$ cat src/rtl/ex_mem_branch_stage_pkg.sv
// Shared pipeline widths and the EX/MEM control bundle for the word-addressed pipeline.
package ex_mem_branch_stage_pkg;

    localparam int unsigned PIPE_ADDR_W = 32;
    localparam int unsigned REG_IDX_W   = 5;
    localparam int unsigned DATA_W      = 32;

    typedef struct packed {
        logic mem_read;
        logic mem_write;
        logic reg_write;
        logic mem_to_reg;
    } ex_mem_ctrl_t;

    // A squashed or bubble slot must never carry live side-effecting control.
    function automatic ex_mem_ctrl_t gate_ctrl(input ex_mem_ctrl_t ctrl, input logic valid);
        ex_mem_ctrl_t res;
        res.mem_read   = ctrl.mem_read   & valid;
        res.mem_write  = ctrl.mem_write  & valid;
        res.reg_write  = ctrl.reg_write  & valid;
        res.mem_to_reg = ctrl.mem_to_reg & valid;
        return res;
    endfunction

endpackage

$ cat src/rtl/ex_mem_branch_stage_if.sv
// EX-side inputs and EX/MEM register outputs of the branch stage, bundled as one interface.
interface ex_mem_branch_stage_if
    import ex_mem_branch_stage_pkg::*;
#(
    parameter int unsigned ADDR_W = PIPE_ADDR_W
);
    logic                 stall;
    logic                 flush;
    logic                 in_valid;
    logic [ADDR_W-1:0]    pc_next;
    logic [DATA_W-1:0]    shift_imm;
    logic [DATA_W-1:0]    alu_result;
    logic                 alu_zero;
    logic [DATA_W-1:0]    rt_data;
    logic [REG_IDX_W-1:0] write_reg;
    logic                 branch_eq;
    logic                 branch_ne;
    logic                 mem_read;
    logic                 mem_write;
    logic                 reg_write;
    logic                 mem_to_reg;

    logic                 out_valid;
    logic [ADDR_W-1:0]    branch_target;
    logic                 pcsrc;
    logic                 squash_upstream;
    logic [DATA_W-1:0]    alu_result_q;
    logic [DATA_W-1:0]    rt_data_q;
    logic [REG_IDX_W-1:0] write_reg_q;
    logic                 mem_read_q;
    logic                 mem_write_q;
    logic                 reg_write_q;
    logic                 mem_to_reg_q;

    modport master (
        output stall, flush, in_valid, pc_next, shift_imm, alu_result, alu_zero,
               rt_data, write_reg, branch_eq, branch_ne,
               mem_read, mem_write, reg_write, mem_to_reg,
        input  out_valid, branch_target, pcsrc, squash_upstream, alu_result_q,
               rt_data_q, write_reg_q, mem_read_q, mem_write_q, reg_write_q, mem_to_reg_q
    );

    modport slave (
        input  stall, flush, in_valid, pc_next, shift_imm, alu_result, alu_zero,
               rt_data, write_reg, branch_eq, branch_ne,
               mem_read, mem_write, reg_write, mem_to_reg,
        output out_valid, branch_target, pcsrc, squash_upstream, alu_result_q,
               rt_data_q, write_reg_q, mem_read_q, mem_write_q, reg_write_q, mem_to_reg_q
    );

endinterface

$ cat src/rtl/ex_mem_branch_stage_branch_squash_ctr.sv
// Stretches a one-cycle taken-branch pulse into a SQUASH_CYCLES-long kill of IF/ID/EX.
module branch_squash_ctr #(
    parameter int unsigned SQUASH_CYCLES = 3
) (
    input  logic clk,
    input  logic reset,
    input  logic pcsrc_i,
    input  logic stall_i,
    output logic squash_upstream_o
);

    localparam logic [2:0] RELOAD = 3'(SQUASH_CYCLES - 1);

    logic [2:0] cnt_q;
    logic [2:0] cnt_d;

    // The pcsrc cycle itself is the first squash cycle, so the counter covers the remainder.
    always_comb begin
        cnt_d = cnt_q;
        if (pcsrc_i) begin
            cnt_d = RELOAD;
        end else if ((cnt_q != 3'd0) && !stall_i) begin
            cnt_d = cnt_q - 3'd1;
        end
    end

    always_ff @(posedge clk) begin
        if (reset) begin
            cnt_q <= 3'd0;
        end else begin
            cnt_q <= cnt_d;
        end
    end

    assign squash_upstream_o = pcsrc_i | (cnt_q != 3'd0);

endmodule

$ cat src/rtl/ex_mem_branch_stage.sv
// EX-stage branch resolution and EX/MEM pipeline register with multi-cycle upstream squash.
module ex_mem_branch_stage
    import ex_mem_branch_stage_pkg::*;
#(
    parameter int unsigned SQUASH_CYCLES = 3,
    parameter int unsigned ADDR_W        = PIPE_ADDR_W
) (
    input  logic                 clk,
    input  logic                 reset,
    ex_mem_branch_stage_if.slave bus
);

    logic                 squash;
    logic                 eff_valid;
    logic                 taken_c;
    logic [ADDR_W-1:0]    target_c;
    ex_mem_ctrl_t         ctrl_in;

    logic                 valid_q,  valid_d;
    logic                 pcsrc_q,  pcsrc_d;
    logic [ADDR_W-1:0]    target_q, target_d;
    logic [DATA_W-1:0]    alu_q,    alu_d;
    logic [DATA_W-1:0]    rt_q,     rt_d;
    logic [REG_IDX_W-1:0] wr_q,     wr_d;
    ex_mem_ctrl_t         ctrl_q,   ctrl_d;

    // The EX instruction is younger than any branch already in MEM, so squash kills it here.
    always_comb begin
        eff_valid = bus.in_valid & ~squash;
        target_c  = bus.pc_next + bus.shift_imm[ADDR_W-1:0];
        taken_c   = eff_valid & ((bus.branch_eq & bus.alu_zero) |
                                 (bus.branch_ne & ~bus.alu_zero));
        ctrl_in.mem_read   = bus.mem_read;
        ctrl_in.mem_write  = bus.mem_write;
        ctrl_in.reg_write  = bus.reg_write;
        ctrl_in.mem_to_reg = bus.mem_to_reg;
    end

    // Flush beats stall; pcsrc is a pulse and is cleared on anything but a fresh load.
    always_comb begin
        valid_d  = valid_q;
        pcsrc_d  = 1'b0;
        target_d = target_q;
        alu_d    = alu_q;
        rt_d     = rt_q;
        wr_d     = wr_q;
        ctrl_d   = ctrl_q;
        if (bus.flush) begin
            valid_d = 1'b0;
            ctrl_d  = '0;
        end else if (!bus.stall) begin
            valid_d  = eff_valid;
            pcsrc_d  = taken_c;
            target_d = target_c;
            alu_d    = bus.alu_result;
            rt_d     = bus.rt_data;
            wr_d     = bus.write_reg;
            ctrl_d   = gate_ctrl(ctrl_in, eff_valid);
        end
    end

    always_ff @(posedge clk) begin
        if (reset) begin
            valid_q  <= 1'b0;
            pcsrc_q  <= 1'b0;
            target_q <= '0;
            alu_q    <= '0;
            rt_q     <= '0;
            wr_q     <= '0;
            ctrl_q   <= '0;
        end else begin
            valid_q  <= valid_d;
            pcsrc_q  <= pcsrc_d;
            target_q <= target_d;
            alu_q    <= alu_d;
            rt_q     <= rt_d;
            wr_q     <= wr_d;
            ctrl_q   <= ctrl_d;
        end
    end

    branch_squash_ctr #(
        .SQUASH_CYCLES(SQUASH_CYCLES)
    ) u_squash (
        .clk              (clk),
        .reset            (reset),
        .pcsrc_i          (pcsrc_q),
        .stall_i          (bus.stall),
        .squash_upstream_o(squash)
    );

    assign bus.out_valid       = valid_q;
    assign bus.pcsrc           = pcsrc_q;
    assign bus.branch_target   = target_q;
    assign bus.squash_upstream = squash;
    assign bus.alu_result_q    = alu_q;
    assign bus.rt_data_q       = rt_q;
    assign bus.write_reg_q     = wr_q;
    assign bus.mem_read_q      = ctrl_q.mem_read;
    assign bus.mem_write_q     = ctrl_q.mem_write;
    assign bus.reg_write_q     = ctrl_q.reg_write;
    assign bus.mem_to_reg_q    = ctrl_q.mem_to_reg;

endmodule
$ cat src/flat_wrapper.sv
// flat-port wrapper written by rule: the top's interface ports become plain ports
module ex_mem_branch_stage_flat import ex_mem_branch_stage_pkg::*;
#(
    parameter int unsigned SQUASH_CYCLES = 3,
    parameter int unsigned ADDR_W        = PIPE_ADDR_W
)
  (clk, reset, bus_stall, bus_flush, bus_in_valid, bus_pc_next, bus_shift_imm, bus_alu_result, bus_alu_zero, bus_rt_data, bus_write_reg, bus_branch_eq, bus_branch_ne, bus_mem_read, bus_mem_write, bus_reg_write, bus_mem_to_reg, bus_out_valid, bus_branch_target, bus_pcsrc, bus_squash_upstream, bus_alu_result_q, bus_rt_data_q, bus_write_reg_q, bus_mem_read_q, bus_mem_write_q, bus_reg_write_q, bus_mem_to_reg_q);
  ex_mem_branch_stage_if #(.ADDR_W(ADDR_W)) bus_i ();
  input  logic clk;
  input  logic reset;
  input wire logic [$bits(bus_i.stall)-1:0] bus_stall;
  input wire logic [$bits(bus_i.flush)-1:0] bus_flush;
  input wire logic [$bits(bus_i.in_valid)-1:0] bus_in_valid;
  input wire logic [$bits(bus_i.pc_next)-1:0] bus_pc_next;
  input wire logic [$bits(bus_i.shift_imm)-1:0] bus_shift_imm;
  input wire logic [$bits(bus_i.alu_result)-1:0] bus_alu_result;
  input wire logic [$bits(bus_i.alu_zero)-1:0] bus_alu_zero;
  input wire logic [$bits(bus_i.rt_data)-1:0] bus_rt_data;
  input wire logic [$bits(bus_i.write_reg)-1:0] bus_write_reg;
  input wire logic [$bits(bus_i.branch_eq)-1:0] bus_branch_eq;
  input wire logic [$bits(bus_i.branch_ne)-1:0] bus_branch_ne;
  input wire logic [$bits(bus_i.mem_read)-1:0] bus_mem_read;
  input wire logic [$bits(bus_i.mem_write)-1:0] bus_mem_write;
  input wire logic [$bits(bus_i.reg_write)-1:0] bus_reg_write;
  input wire logic [$bits(bus_i.mem_to_reg)-1:0] bus_mem_to_reg;
  output wire logic [$bits(bus_i.out_valid)-1:0] bus_out_valid;
  output wire logic [$bits(bus_i.branch_target)-1:0] bus_branch_target;
  output wire logic [$bits(bus_i.pcsrc)-1:0] bus_pcsrc;
  output wire logic [$bits(bus_i.squash_upstream)-1:0] bus_squash_upstream;
  output wire logic [$bits(bus_i.alu_result_q)-1:0] bus_alu_result_q;
  output wire logic [$bits(bus_i.rt_data_q)-1:0] bus_rt_data_q;
  output wire logic [$bits(bus_i.write_reg_q)-1:0] bus_write_reg_q;
  output wire logic [$bits(bus_i.mem_read_q)-1:0] bus_mem_read_q;
  output wire logic [$bits(bus_i.mem_write_q)-1:0] bus_mem_write_q;
  output wire logic [$bits(bus_i.reg_write_q)-1:0] bus_reg_write_q;
  output wire logic [$bits(bus_i.mem_to_reg_q)-1:0] bus_mem_to_reg_q;
  assign bus_i.stall = bus_stall;
  assign bus_i.flush = bus_flush;
  assign bus_i.in_valid = bus_in_valid;
  assign bus_i.pc_next = bus_pc_next;
  assign bus_i.shift_imm = bus_shift_imm;
  assign bus_i.alu_result = bus_alu_result;
  assign bus_i.alu_zero = bus_alu_zero;
  assign bus_i.rt_data = bus_rt_data;
  assign bus_i.write_reg = bus_write_reg;
  assign bus_i.branch_eq = bus_branch_eq;
  assign bus_i.branch_ne = bus_branch_ne;
  assign bus_i.mem_read = bus_mem_read;
  assign bus_i.mem_write = bus_mem_write;
  assign bus_i.reg_write = bus_reg_write;
  assign bus_i.mem_to_reg = bus_mem_to_reg;
  assign bus_out_valid = bus_i.out_valid;
  assign bus_branch_target = bus_i.branch_target;
  assign bus_pcsrc = bus_i.pcsrc;
  assign bus_squash_upstream = bus_i.squash_upstream;
  assign bus_alu_result_q = bus_i.alu_result_q;
  assign bus_rt_data_q = bus_i.rt_data_q;
  assign bus_write_reg_q = bus_i.write_reg_q;
  assign bus_mem_read_q = bus_i.mem_read_q;
  assign bus_mem_write_q = bus_i.mem_write_q;
  assign bus_reg_write_q = bus_i.reg_write_q;
  assign bus_mem_to_reg_q = bus_i.mem_to_reg_q;
  ex_mem_branch_stage #(.SQUASH_CYCLES(SQUASH_CYCLES), .ADDR_W(ADDR_W)) u_core (.clk(clk), .reset(reset), .bus(bus_i));
endmodule
$ cat config.mk
export PLATFORM = asap7
export DESIGN_NAME = ex_mem_branch_stage_flat
export DESIGN_NICKNAME = d
export VERILOG_FILES = /design/src/rtl/ex_mem_branch_stage_pkg.sv /design/src/rtl/ex_mem_branch_stage_if.sv /design/src/rtl/ex_mem_branch_stage_branch_squash_ctr.sv /design/src/rtl/ex_mem_branch_stage.sv /design/src/flat_wrapper.sv
export SDC_FILE = /design/constraint.sdc
export NUM_CORES = 1
export LEC_CHECK = 0
export BUFFER_PORTS_ARGS = -buffer_cell BUFx2_ASAP7_75t_R
export CAP_MARGIN = 5
export CORE_MARGIN = 1.5
export CORE_UTILIZATION = 30
export CORNER = BC
export DETAILED_ROUTE_END_ITERATION = 16
export PLACE_DENSITY_LB_ADDON = 0.08
export SYNTH_ARGS = -nofsm -noshare
export SYNTH_HDL_FRONTEND = slang
export SYNTH_SLANG_ARGS = --single-unit
$ cat constraint.sdc
# times in ps, capacitances in fF
create_clock -name clk -period 310 [get_ports clk]
set_clock_uncertainty 10 [all_clocks]
set_input_delay 46.5 -clock clk [delete_from_list [all_inputs] [get_ports clk]]
set_output_delay 46.5 -clock clk [all_outputs]
set_load 2 [all_outputs]
==> results of run 1 <==
## path summary, 6_finish.rpt
check / start / to / slack, ps / cells past startpoint
worst max-delay path: bus_shift_imm[0] / u_core.bus.branch_target[14] / 98 / 10
worst min-delay path: bus_mem_write / u_core.bus.mem_write_q / 7 / 3
worst max register to register: u_core.u_squash.cnt_q[0] / u_core.bus.reg_write_q / 156 / 3
worst min register to register: u_core.bus.pcsrc / u_core.u_squash.cnt_q[0] / 31 / 1
## cells by family (layout without fill, tap and decap cells)
family          Yosys count  after routing  synth area share, %
compound gates          232            232                 27.2
xor+xnor                 50             50                 8.08
fa+ha+maj                27             27                 3.64
buf+inv                 164            402                 8.59
flops                   110            110                 32.3
simple gates            221            221                 20.2
## per-stage QoR
step / util [%] / cells / area [sq um] / power, uW
floorplan: - / 804 / 99.2 / 939
global placement: 36.9 / 1155 / 119 / 1070
detailed placement: 36.9 / 1155 / 119 / 1070
CTS: 37.6 / 1174 / 122 / 1390
global route: 37.6 / 1174 / 122 / 1430
finish: 37.6 / 1174 / 122 / 1380
## timing repair
action,CTS,global route
endpoints found under the setup margin,0,0
gates resized for setup,0,0
hold endpoints to repair,4,0
hold buffers,4,0
## flip-flops by register name, summed over array words and instances, names as in the netlist, 3 cells and up
register	flops
u_core.bus.alu_result_q	32
u_core.bus.branch_target	32
u_core.bus.rt_data_q	32
u_core.u_squash.cnt_q	3
u_core.bus.write_reg_q	5
## area by class of cell
class | instances | area [sq um] | share of cell area, %
timing repair buffer | 267 | 19.7 | 16.2
clock buffer | 12 | 1.62 | 1.33
multi-input combinational | 530 | 58.7 | 48.3
tap | 132 | 3.85 | 3.17
sequential | 110 | 32.1 | 26.4
clock inverter | 3 | 0.292 | 0.240
inverter | 120 | 5.26 | 4.33
## layout by cell type (no fill, tap or decap), types with 18 or more instances in the layout
cell type and n:
MAJx2_ASAP7_75t_R 26, OR3x1_ASAP7_75t_R 70, OA21x2_ASAP7_75t_R 18, AND3x1_ASAP7_75t_R 23, AO21x1_ASAP7_75t_R 63, NAND2x1_ASAP7_75t_R 18, INVx1_ASAP7_75t_R 119, OA211x2_ASAP7_75t_R 99
BUFx2_ASAP7_75t_R 256, DFFHQNx1_ASAP7_75t_R 110, AND2x2_ASAP7_75t_R 69, XOR2x2_ASAP7_75t_R 37
## layer usage
layer / wire length, um / part of all wire (%) / global-route usage, %
M6: 0 / 0 / 0
M2: 1210 / 41 / 17.1
M7: 0 / 0 / 0
M5: 172 / 5.9 / 3.35
M4: 261 / 9.0 / 3.14
M3: 1270 / 44 / 14.0
## report_power, final
group,total (uW),internal [uW],switching [uW]
Clock,331,143,188
Sequential,587,574,13.0
Combinational,460,242,218
## worst min-delay path, cell delays in order
cell	delay, ps
BUFx2_ASAP7_75t_R	10
BUFx2_ASAP7_75t_R	12
AO32x1_ASAP7_75t_R	13
==> out/results.env, run 1 <==
CLK_PATH_BUF_DEPTH=2
YS.FLOP_TYPE='DFFHQNx1_ASAP7_75t_R'
YS_FF_LATCH=110
FINALWEIGHTEDCONGESTION=0.550
CP-END-KIND='flop'
CRITICAL_PATH_ARRIVAL_PS=245
REQUIRED_PS=344
POWER.DENSITY_mW_PER_MM2=11300
SYNTH_SEQUENTIAL_AREA_RATIO_PCT=32.3
CRITICAL_PATH.SLOWEST_CELL='OA211x2_ASAP7_75t_R'
TOTALNEGATIVESETUPSLACK_PS=0
SYN_AVG_CELL_AREA_SQ_UM=0.123
NFILLCELLS=1777
DRV.MAX_CAP_VIOLATION_COUNT=0
GRT.TOTAL_USAGE_PCT=7.66
TIMING.FINAL.SETUP_VIOLATIONS=0
GRT_FIRST_PASS_WIRELENGTH_MM=4.36
TRITONCTS='done'
NUMCTSBUFFERS=9
POWER.STATIC_LEAKAGE_uW=0.0784
WORSTSKEWPAIRLATENCY_PS=50
GRT_MAX_DEGREE=69
POST_SYNTHESIS_NET_COUNT=950
WORST-SLEW-PIN-TRANSITION_PS=145
MAX_FREQ_MHz=4720
FINALWIRELENGTH_MM=2.91
CTS_MAX_LEVEL=3
POSTCTSSETUPREPAIRBUFS=0
GR-TOTAL-OVERFLOW=0
CELL_WITH_THE_MOST_INSTANCES_AFTER_SYNTHESIS='INVx1_ASAP7_75t_R'
VIAS_PER_CELL=6.92
RSZ_0062_RAISED_AFTER_GLOBAL_ROUTING='no'
SYNTH_LARGEST_TYPE_AREA_FRACTION_PCT=32.3
SYNTHCELLS=804
POST-ROUTE-WORST-SETUP-SLACK_PS=98.3
RESULT_OF_THE_RUN='completed'
TIMING.CRITICAL_PATH.FROM_TYPE='input pin'
SYNTHARSTFLOPSHARE_PCT=0
POST-PLACE-WS_PS=39.3
FINALWORSTPATHREQUIREDPERIOD_PS=212
NUM-NETS-FINAL=1184
SYNTHDISTINCTLIBCELLS=30
CRIT_FAMILY='compound AO/OA/AOI/OAI gates'
YOSYS_WARNINGS=1
CRITICAL_PATH.CELL_CHAIN='BUFx2 > AND2x2 > FAx1 > INVx1 > MAJx2 > OA211x2 > OA21x2 > OR2x2 > XOR2x2 > OA211x2'
DIE_HEIGHT_UM=21.2
CP.BUFFERS_INVERTERS=2
DRT_ITER0_DRC=195
CTS.SINK_COUNT=110
DRT-WIRELENGTH-PER-CELL_UM=2.48
IO_PINS=253
IRDROPWORSTVDD_mV=2.84
WORSTSETUPPATHTYPE='input pin to flop'
FINAL_WORST_PATH_PERIOD_SHARE_PCT=68.3
FINAL_MAX_SLEW_VIOL_COUNT=0
CRITICAL_PATH.MOST_COMMON_CELL='OA211x2_ASAP7_75t_R'
DETAIL_ROUTE.DRC_VIOLATIONS=0
VIAS=8127
FINALHOLDVIOLATIONS=0
DRT-PASS1-ITER-COUNT=4
CLOCK_PIN_SLEW_ON_THE_WORST_SETUP_AND_HOLD_PATHS_PS=23
MAX_STAGE_DELAY_PS=27
POST_SYNTH_DESIGN_CELL_AREA_SQ_UM=99.2
SLEW-LIMIT-HEADROOM_PCT=54.7
SYNTH_TOP_AREA_CELL='DFFHQNx1_ASAP7_75t_R'
YS_TOP_CELLS_BY_AREA='DFFHQNx1_ASAP7_75t_R 32%, OA211x2_ASAP7_75t_R 12%, OR3x1_ASAP7_75t_R 6.2%, AND2x2_ASAP7_75t_R 6.1%, XOR2x2_ASAP7_75t_R 6.0%'
DIE_AREA_SQ_UM=449
INITIAL_UTILIZATION_PCT=30.7
HP-CLASS='input pin to flop'
CRIT_PATH_MAX_FANOUT=4
PLACEABLECOREAREA_SQ_UM=323
ROOT_BUFFER='BUFx4_ASAP7_75t_R'
DIE-WIDTH_UM=21.2
FINAL.HOLD.WORST_SLACK_PS=7.48
SYN_TO_FINAL_GROWTH_PCT=22.5
ANTENNA_LEFT=0
SYNTH_COMMON_CELLS='120 x INVx1_ASAP7_75t_R, 110 x DFFHQNx1_ASAP7_75t_R, 99 x OA211x2_ASAP7_75t_R'
FP-ROW-COUNT=66
PORT_BUFFERS=252
DRIVE_GT1_SHARE_PCT=55.0
FIRST_GLOBAL_VIAS=7579
HPWLAFTERDP_MM=2.29
INSERTEDDIODECOUNT=0
(Power assumes the default switching activity.)
==> run 2, diff against run 1 <==
--- a/config.mk
+++ b/config.mk
@@ -5,6 +5,7 @@
 export SDC_FILE = /design/constraint.sdc
 export NUM_CORES = 1
 export LEC_CHECK = 0
+export ABC_AREA = 1
 export BUFFER_PORTS_ARGS = -buffer_cell BUFx2_ASAP7_75t_R
 export CAP_MARGIN = 5
 export CORE_MARGIN = 1.5
==> constraint.sdc (replaced) <==
# times in ps, capacitances in fF
create_clock -name clk -period 186 [get_ports clk]
set_clock_uncertainty 10 [all_clocks]
set_input_delay 27.9 -clock clk [delete_from_list [all_inputs] [get_ports clk]]
set_output_delay 27.9 -clock clk [all_outputs]
set_load 2 [all_outputs]
==> out/results.env, run 2 <==
CTS_MAX_LEVEL=3
IO_PINS=253
CELL_WITH_THE_MOST_INSTANCES_AFTER_SYNTHESIS='OA21x2_ASAP7_75t_R'
FINALHOLDVIOLATIONS=0
FINALWORSTPATHREQUIREDPERIOD_PS=180
P_SWITCHING_uW=866
SHARE_CLK_OF_TOTAL_POWER_PCT=23.7
NUMCTSBUFFERS=9
POST_SYNTH_FA_HA_MAJ_AREA_FRACTION_PCT=0.308
POWER.SHARE.SWITCHING_PCT=31.7
WORST-SLEW-PIN-TRANSITION_PS=72.2
IRDROPWORSTVDD_mV=5.80
WORSTSKEWPAIRLATENCY_PS=51
CTS.SINK_COUNT=110
PLACEABLECOREAREA_SQ_UM=359
DIE_AREA_SQ_UM=486
GRT_FIRST_PASS_WIRELENGTH_MM=4.84
SYN_TO_FINAL_GROWTH_PCT=44.3
POWER.STATIC_LEAKAGE_uW=0.101
HPWLAFTERDP_MM=2.60
REQUIRED_PS=148
MIN-DELAY-START='bus_shift_imm[31]'
POWER.SEQUENTIAL.FRACTION_PCT=35.9
MOSTFREQUENTLAYOUTCELL='BUFx2_ASAP7_75t_R'
DRT-WIRELENGTH-PER-CELL_UM=1.99
VIAS=9415
SETUP_CRIT_START='u_core.u_squash.cnt_q[2]'
YOSYS_WARNINGS=1
SYN_AVG_CELL_AREA_SQ_UM=0.120
SYNTH_SIMPLE_GATE_AREA_SHARE_PCT=19.0
INITIAL_UTILIZATION_PCT=30.3
SYNTH_COMPOUND_GATE_AREA_SHARE_PCT=32.7
M4_ROUTED_WIRELENGTH_UM=244
ROUTE.LAYER.M2.WL_MM=1.35
SYNTHARSTFLOPSHARE_PCT=0
TIMING.CRITICAL_PATH.FROM_TYPE='flop'
WORSTREGTOREGCELLS=4
POST-LAYOUT-TOTAL-POWER_uW=2730
SYNTHXORXNORAREAFRAC_PCT=9.57
FINALWEIGHTEDCONGESTION=0.545
GR-TOTAL-OVERFLOW=0
POST_SYNTHESIS_NET_COUNT=1055
CLK_PATH_BUF_DEPTH=2
YS.FLOP_TYPE='DFFHQNx1_ASAP7_75t_R'
MAX_FREQ_MHz=5570
CRITICAL_PATH_ARRIVAL_PS=142
VIAS_PER_CELL=5.89
FINAL_MAX_SLEW_VIOL_COUNT=0
FP-ROW-COUNT=70
FINALWIRELENGTH_MM=3.19
PORT_BUFFERS=252
POWER.DENSITY_mW_PER_MM2=17400
DRIVE_GT1_SHARE_PCT=61.0
DRV.MAX_CAP_VIOLATION_COUNT=0
FINAL_CELL_AREA_SQ_UM=157
PWR-SHARE-COMB_PCT=40.4
HIGHEST_SIGNAL_LAYER='M5'
DIE_HEIGHT_UM=22.0
SYNTH_LARGEST_TYPE_AREA_FRACTION_PCT=29.5
SYNTHCELLS=909
TRITONCTS='done'
POST_SYNTH_DESIGN_CELL_AREA_SQ_UM=109
DIE-WIDTH_UM=22.0
CP-END-KIND='primary output'
SYNTH_SEQUENTIAL_AREA_RATIO_PCT=29.5
LAYOUT_COMMON_CELLS='435 x BUFx2_ASAP7_75t_R, 172 x OA21x2_ASAP7_75t_R, 148 x INVx1_ASAP7_75t_R, 121 x BUFx3_ASAP7_75t_R, 110 x DFFHQNx1_ASAP7_75t_R'
GRT.TOTAL_USAGE_PCT=7.85
GRT_MAX_DEGREE=50
CRIT_PATH_MAX_FANOUT=3
TIMING.FINAL.SETUP_VIOLATIONS=0
FIRST_GLOBAL_VIAS=9095
WORSTSETUPPATHTYPE='flop to primary output'
DRT_ITER0_DRC=78
NUM-NETS-FINAL=1601
M3_WIRELENGTH_MM=1.45
MIN_PATH_CELLS=4
DETAIL_ROUTE.DRC_VIOLATIONS=0
RESULT_OF_THE_RUN='completed'
HP-CLASS='input pin to flop'
SYNTHDISTINCTLIBCELLS=30
SLEW-LIMIT-HEADROOM_PCT=77.4
DRT-PASS1-ITER-COUNT=4
CRITICAL_PATH.REG2REG.STARTPOINT='u_core.u_squash.cnt_q[1]'
YS_FF_LATCH=110
ROOT_BUFFER='BUFx4_ASAP7_75t_R'
YS_TOP_CELLS_BY_AREA='DFFHQNx1_ASAP7_75t_R 29%, OA21x2_ASAP7_75t_R 16%, AOI21x1_ASAP7_75t_R 7.4%, INVx1_ASAP7_75t_R 6.1%, NOR2x1_ASAP7_75t_R 5.5%'
CLOCK_PIN_SLEW_ON_THE_WORST_SETUP_AND_HOLD_PATHS_PS=23
SYNTH_COMMON_CELLS='172 x OA21x2_ASAP7_75t_R, 151 x INVx1_ASAP7_75t_R, 110 x DFFHQNx1_ASAP7_75t_R'
FINAL_WORST_PATH_PERIOD_SHARE_PCT=96.5
INTERNAL_POWER_CONSUMPTION_uW=1860
MAIN_COMBINATIONAL_CELL_FAMILY_BY_AREA_AFTER_SYNTHESIS='compound AO/OA/AOI/OAI gates'
ANTENNA_LEFT=0
SYNTH_TOP_AREA_CELL='DFFHQNx1_ASAP7_75t_R'
PLACED_CELL_AREA_SQ_UM=141
INSERTEDDIODECOUNT=0
run 2: cell types whose count changed after synthesis, sizes merged, moves of 19 or more:
cell and delta:
OA21 +154, NAND2 +77, OR3 -70, AOI21 +59, MAJ -25, OAI21 +45
INV +43, NOR2 +80, AND2 -59, AND3 -19, OA211 -97, AO21 -24
run 2: cell families after synthesis:
group                    count (synthesis)
AO/OA/AOI/OAI                          336
XOR/XNOR                                64
adder cells (fa/ha/maj)                  2
buffers and inverters                  195
flip-flops                             110
AND/OR/NAND/NOR                        202
run 2: worst paths after layout:
check	slack [ps]	end
min reg2reg	28	u_core.bus.branch_target[1]
max	6	bus_squash_upstream
min	3	u_core.bus.branch_target[31]
max reg2reg	29	u_core.bus.pcsrc
run 2: metrics by stage:
step	util [%]	std cells	TNS (ps)	hold WS, ps	worst slack (ps)
2_1_floorplan	-	909	-76.6	20.2	-8.90
3_3_place_gp	39.3	1399	-684	26.6	-38.6
3_5_place_dp	39.3	1399	-707	27.3	-40.4
4_1_cts	43.4	1582	0	0.0352	2.53
5_1_grt	43.7	1598	-0.169	0.0232	-0.169
6_report	43.7	1598	0	2.74	6.43
run 2: layer usage:
metal,vias up,global-route usage [%]
M1,3964,-
M2,4915,18.0
M3,393,15.4
M4,143,2.44
M5,0,2.38
M6,0,0
M7,-,0
run 2: critical path, cell delays in order (launching register included):
cell and delay (ps):
DFFHQNx1_ASAP7_75t_R 42, AND3x2_ASAP7_75t_R 26, NAND2x1_ASAP7_75t_R 7, BUFx2_ASAP7_75t_R 16
run 2: layout make-up:
cell class / instances / area (sq um)
Multi-Input combinational cell: 604 / 67.1
Timing Repair Buffer: 567 / 43.9
Clock buffer: 14 / 2.38
Fill cell: 1994 / 202
Inverter: 163 / 7.38
Sequential cell: 110 / 32.1
Tap cell: 140 / 4.08
run 2: power by group through the flow:
stage,sequential (uW),combinational (uW),clock [uW]
global placement,1020,1020,0
finish,980,1100,648
floorplan,1010,670,0
global route,983,1160,685
detailed placement,1020,1020,0
CTS,980,1110,663
run 2: what timing repair did:
action,in CTS,in global routing
setup buffers,2,0
pin swaps,0,0
hold buffers,167,16
endpoints found under the hold margin,76,16
setup endpoints to repair,1,1
gates resized for setup,0,1
==> run 3, diff against run 2 <==
--- a/config.mk
+++ b/config.mk
@@ -12,7 +12,6 @@
 export CORE_UTILIZATION = 30
 export CORNER = BC
 export DETAILED_ROUTE_END_ITERATION = 16
-export PLACE_DENSITY_LB_ADDON = 0.08
 export SYNTH_ARGS = -nofsm -noshare
 export SYNTH_HDL_FRONTEND = slang
 export SYNTH_SLANG_ARGS = --single-unit
==> out/results.env, run 3 (synthesis gave the netlist of run 2 again) <==
RESULT_OF_THE_RUN='completed'
NUMCTSBUFFERS=9
VIAS=9620
FINAL.HOLD.WORST_SLACK_PS=3.97
POST-LAYOUT-TOTAL-POWER_uW=2650
FINALWIRELENGTH_MM=3.10
SYN_TO_FINAL_GROWTH_PCT=43.6
GRT.TOTAL_USAGE_PCT=7.58
POST-ROUTE-WORST-SETUP-SLACK_PS=7.40
CRIT_PATH_MAX_FANOUT=3
VIAS_PER_CELL=6.04
FINALWORSTPATHREQUIREDPERIOD_PS=179
TOTALNEGATIVESETUPSLACK_PS=0
IRDROPWORSTVDD_mV=4.34
HP-CLASS='input pin to flop'
PLACEABLECOREAREA_SQ_UM=359
POWER.DENSITY_mW_PER_MM2=17000
DRT_ITER0_DRC=90
SLEW-LIMIT-HEADROOM_PCT=62.6
WORSTSETUPPATHTYPE='flop to primary output'
RSZ_0062_RAISED_AFTER_GLOBAL_ROUTING='yes'
CLOCK_PIN_SLEW_ON_THE_WORST_SETUP_AND_HOLD_PATHS_PS=23
GRT_FIRST_PASS_WIRELENGTH_MM=4.72
DRT-WIRELENGTH-PER-CELL_UM=1.94
POST_LAYOUT_NONFILLER_INSTANCES=1593
DETAIL_ROUTE.DRC_VIOLATIONS=0
HPWLAFTERDP_MM=2.47
IO_PINS=253
PORT_BUFFERS=252
FINALWEIGHTEDCONGESTION=0.549
INITIAL_UTILIZATION_PCT=30.3
CLK_PATH_BUF_DEPTH=2
WORSTSKEWPAIRLATENCY_PS=51
FINAL_MAX_SLEW_VIOL_COUNT=0
TIMING.CRITICAL_PATH.FROM_TYPE='flop'
DIE_HEIGHT_UM=22.0
ANTENNA_LEFT=0
DPL.CELL_COUNT=1393
AREA.SEQUENTIAL_SQ_UM=32.1
GR-TOTAL-OVERFLOW=0
REQUIRED_PS=148
FP-ROW-COUNT=70
NUM-NETS-FINAL=1595
POWER.STATIC_LEAKAGE_uW=0.100
M3_WIRELENGTH_MM=1.45
TRITONCTS='done'
DIE_AREA_SQ_UM=486
CRITICAL_PATH_ARRIVAL_PS=141
DIE-WIDTH_UM=22.0
ROOT_BUFFER='BUFx4_ASAP7_75t_R'
GRT_MAX_DEGREE=61
TIMING.FINAL.SETUP_VIOLATIONS=0
FIRST_GLOBAL_VIAS=9097
MOSTFREQUENTLAYOUTCELL='BUFx2_ASAP7_75t_R'
MULTI_INPUT_COMB_AREA_SQ_UM=67.1
WORST-SLEW-PIN-TRANSITION_PS=120
CTS.SINK_COUNT=110
NFILLCELLS=1816
INSERTEDDIODECOUNT=0
MAX_FREQ_MHz=5600
M4_ROUTED_WIRELENGTH_UM=279
ROUTE.LAYER.M2.WL_MM=1.21
FINAL_WORST_PATH_PERIOD_SHARE_PCT=96.0
CTS_MAX_LEVEL=3
FINALHOLDVIOLATIONS=0
CP-END-KIND='primary output'
LAYOUT_COMMON_CELLS='435 x BUFx2_ASAP7_75t_R, 172 x OA21x2_ASAP7_75t_R, 148 x INVx1_ASAP7_75t_R, 120 x BUFx3_ASAP7_75t_R, 110 x DFFHQNx1_ASAP7_75t_R'
POST-PLACE-WS_PS=-37.2
DRIVE_GT1_SHARE_PCT=60.8
DRV.MAX_CAP_VIOLATION_COUNT=0
DRT-PASS1-ITER-COUNT=5
==> run 3: cell count changes in the layout (fill, tap and decap cells not counted) <==
cell,change
BUFx3_ASAP7_75t_R,-1
BUFx6f_ASAP7_75t_R,-5
INVx3_ASAP7_75t_R,+1
==> run 3: timing repair <==
| action | CTS | global route |
|---|---|---|
| setup buffers | 2 | 0 |
| setup endpoints to repair | 1 | 1 |
| pin swaps | 0 | 1 |
| endpoints found under the hold margin | 76 | 19 |
| hold buffers | 164 | 19 |
| resized for setup | 0 | 2 |
==> run 3: worst max-delay path: stages, from the launching register on <==
cell                  delay [ps]
DFFHQNx1_ASAP7_75t_R          42
AND3x2_ASAP7_75t_R            26
NAND2x1_ASAP7_75t_R            7
BUFx3_ASAP7_75t_R             14
==> run 3: worst paths after layout <==
check	startpoint	endpoint	slack, ps	cells past startpoint
worst min register to register	u_core.bus.branch_target[1]	u_core.bus.branch_target[1]	27	1
worst min-delay path	bus_write_reg[0]	u_core.bus.write_reg_q[0]	4	4
worst max register to register	u_core.u_squash.cnt_q[0]	u_core.bus.reg_write_q	27	4
worst max-delay path	u_core.u_squash.cnt_q[0]	bus_squash_upstream	7	3
==> run 3: metrics by stage <==
stage          utilization [%]  instance area [sq um]
4_1_cts                   43.1                    155
6_report                  43.5                    156
5_1_grt                   43.5                    156
3_3_place_gp              39.1                    141
3_5_place_dp              39.1                    141
2_1_floorplan                -                    109
==> run 3: final cells by class <==
class	instances	area share, %
Inverter	163	4.72
Sequential cell	110	20.5
Timing Repair Buffer	561	27.8
Clock inverter	1	0.0467
Tap cell	140	2.61
Clock buffer	14	1.29
Multi-Input combinational cell	604	43.0
==> run 3: power breakdown <==
group          switching, uW  internal, uW
clock network            296           283
logic                    539           555
registers               21.6           959
==> run 3: per-layer routing <==
metal,global-route usage (%),part of all wire (%)
M2,17.4,39
M3,14.9,47
M4,2.20,9.0
M5,2.42,5.0
M6,0,0
M7,0,0
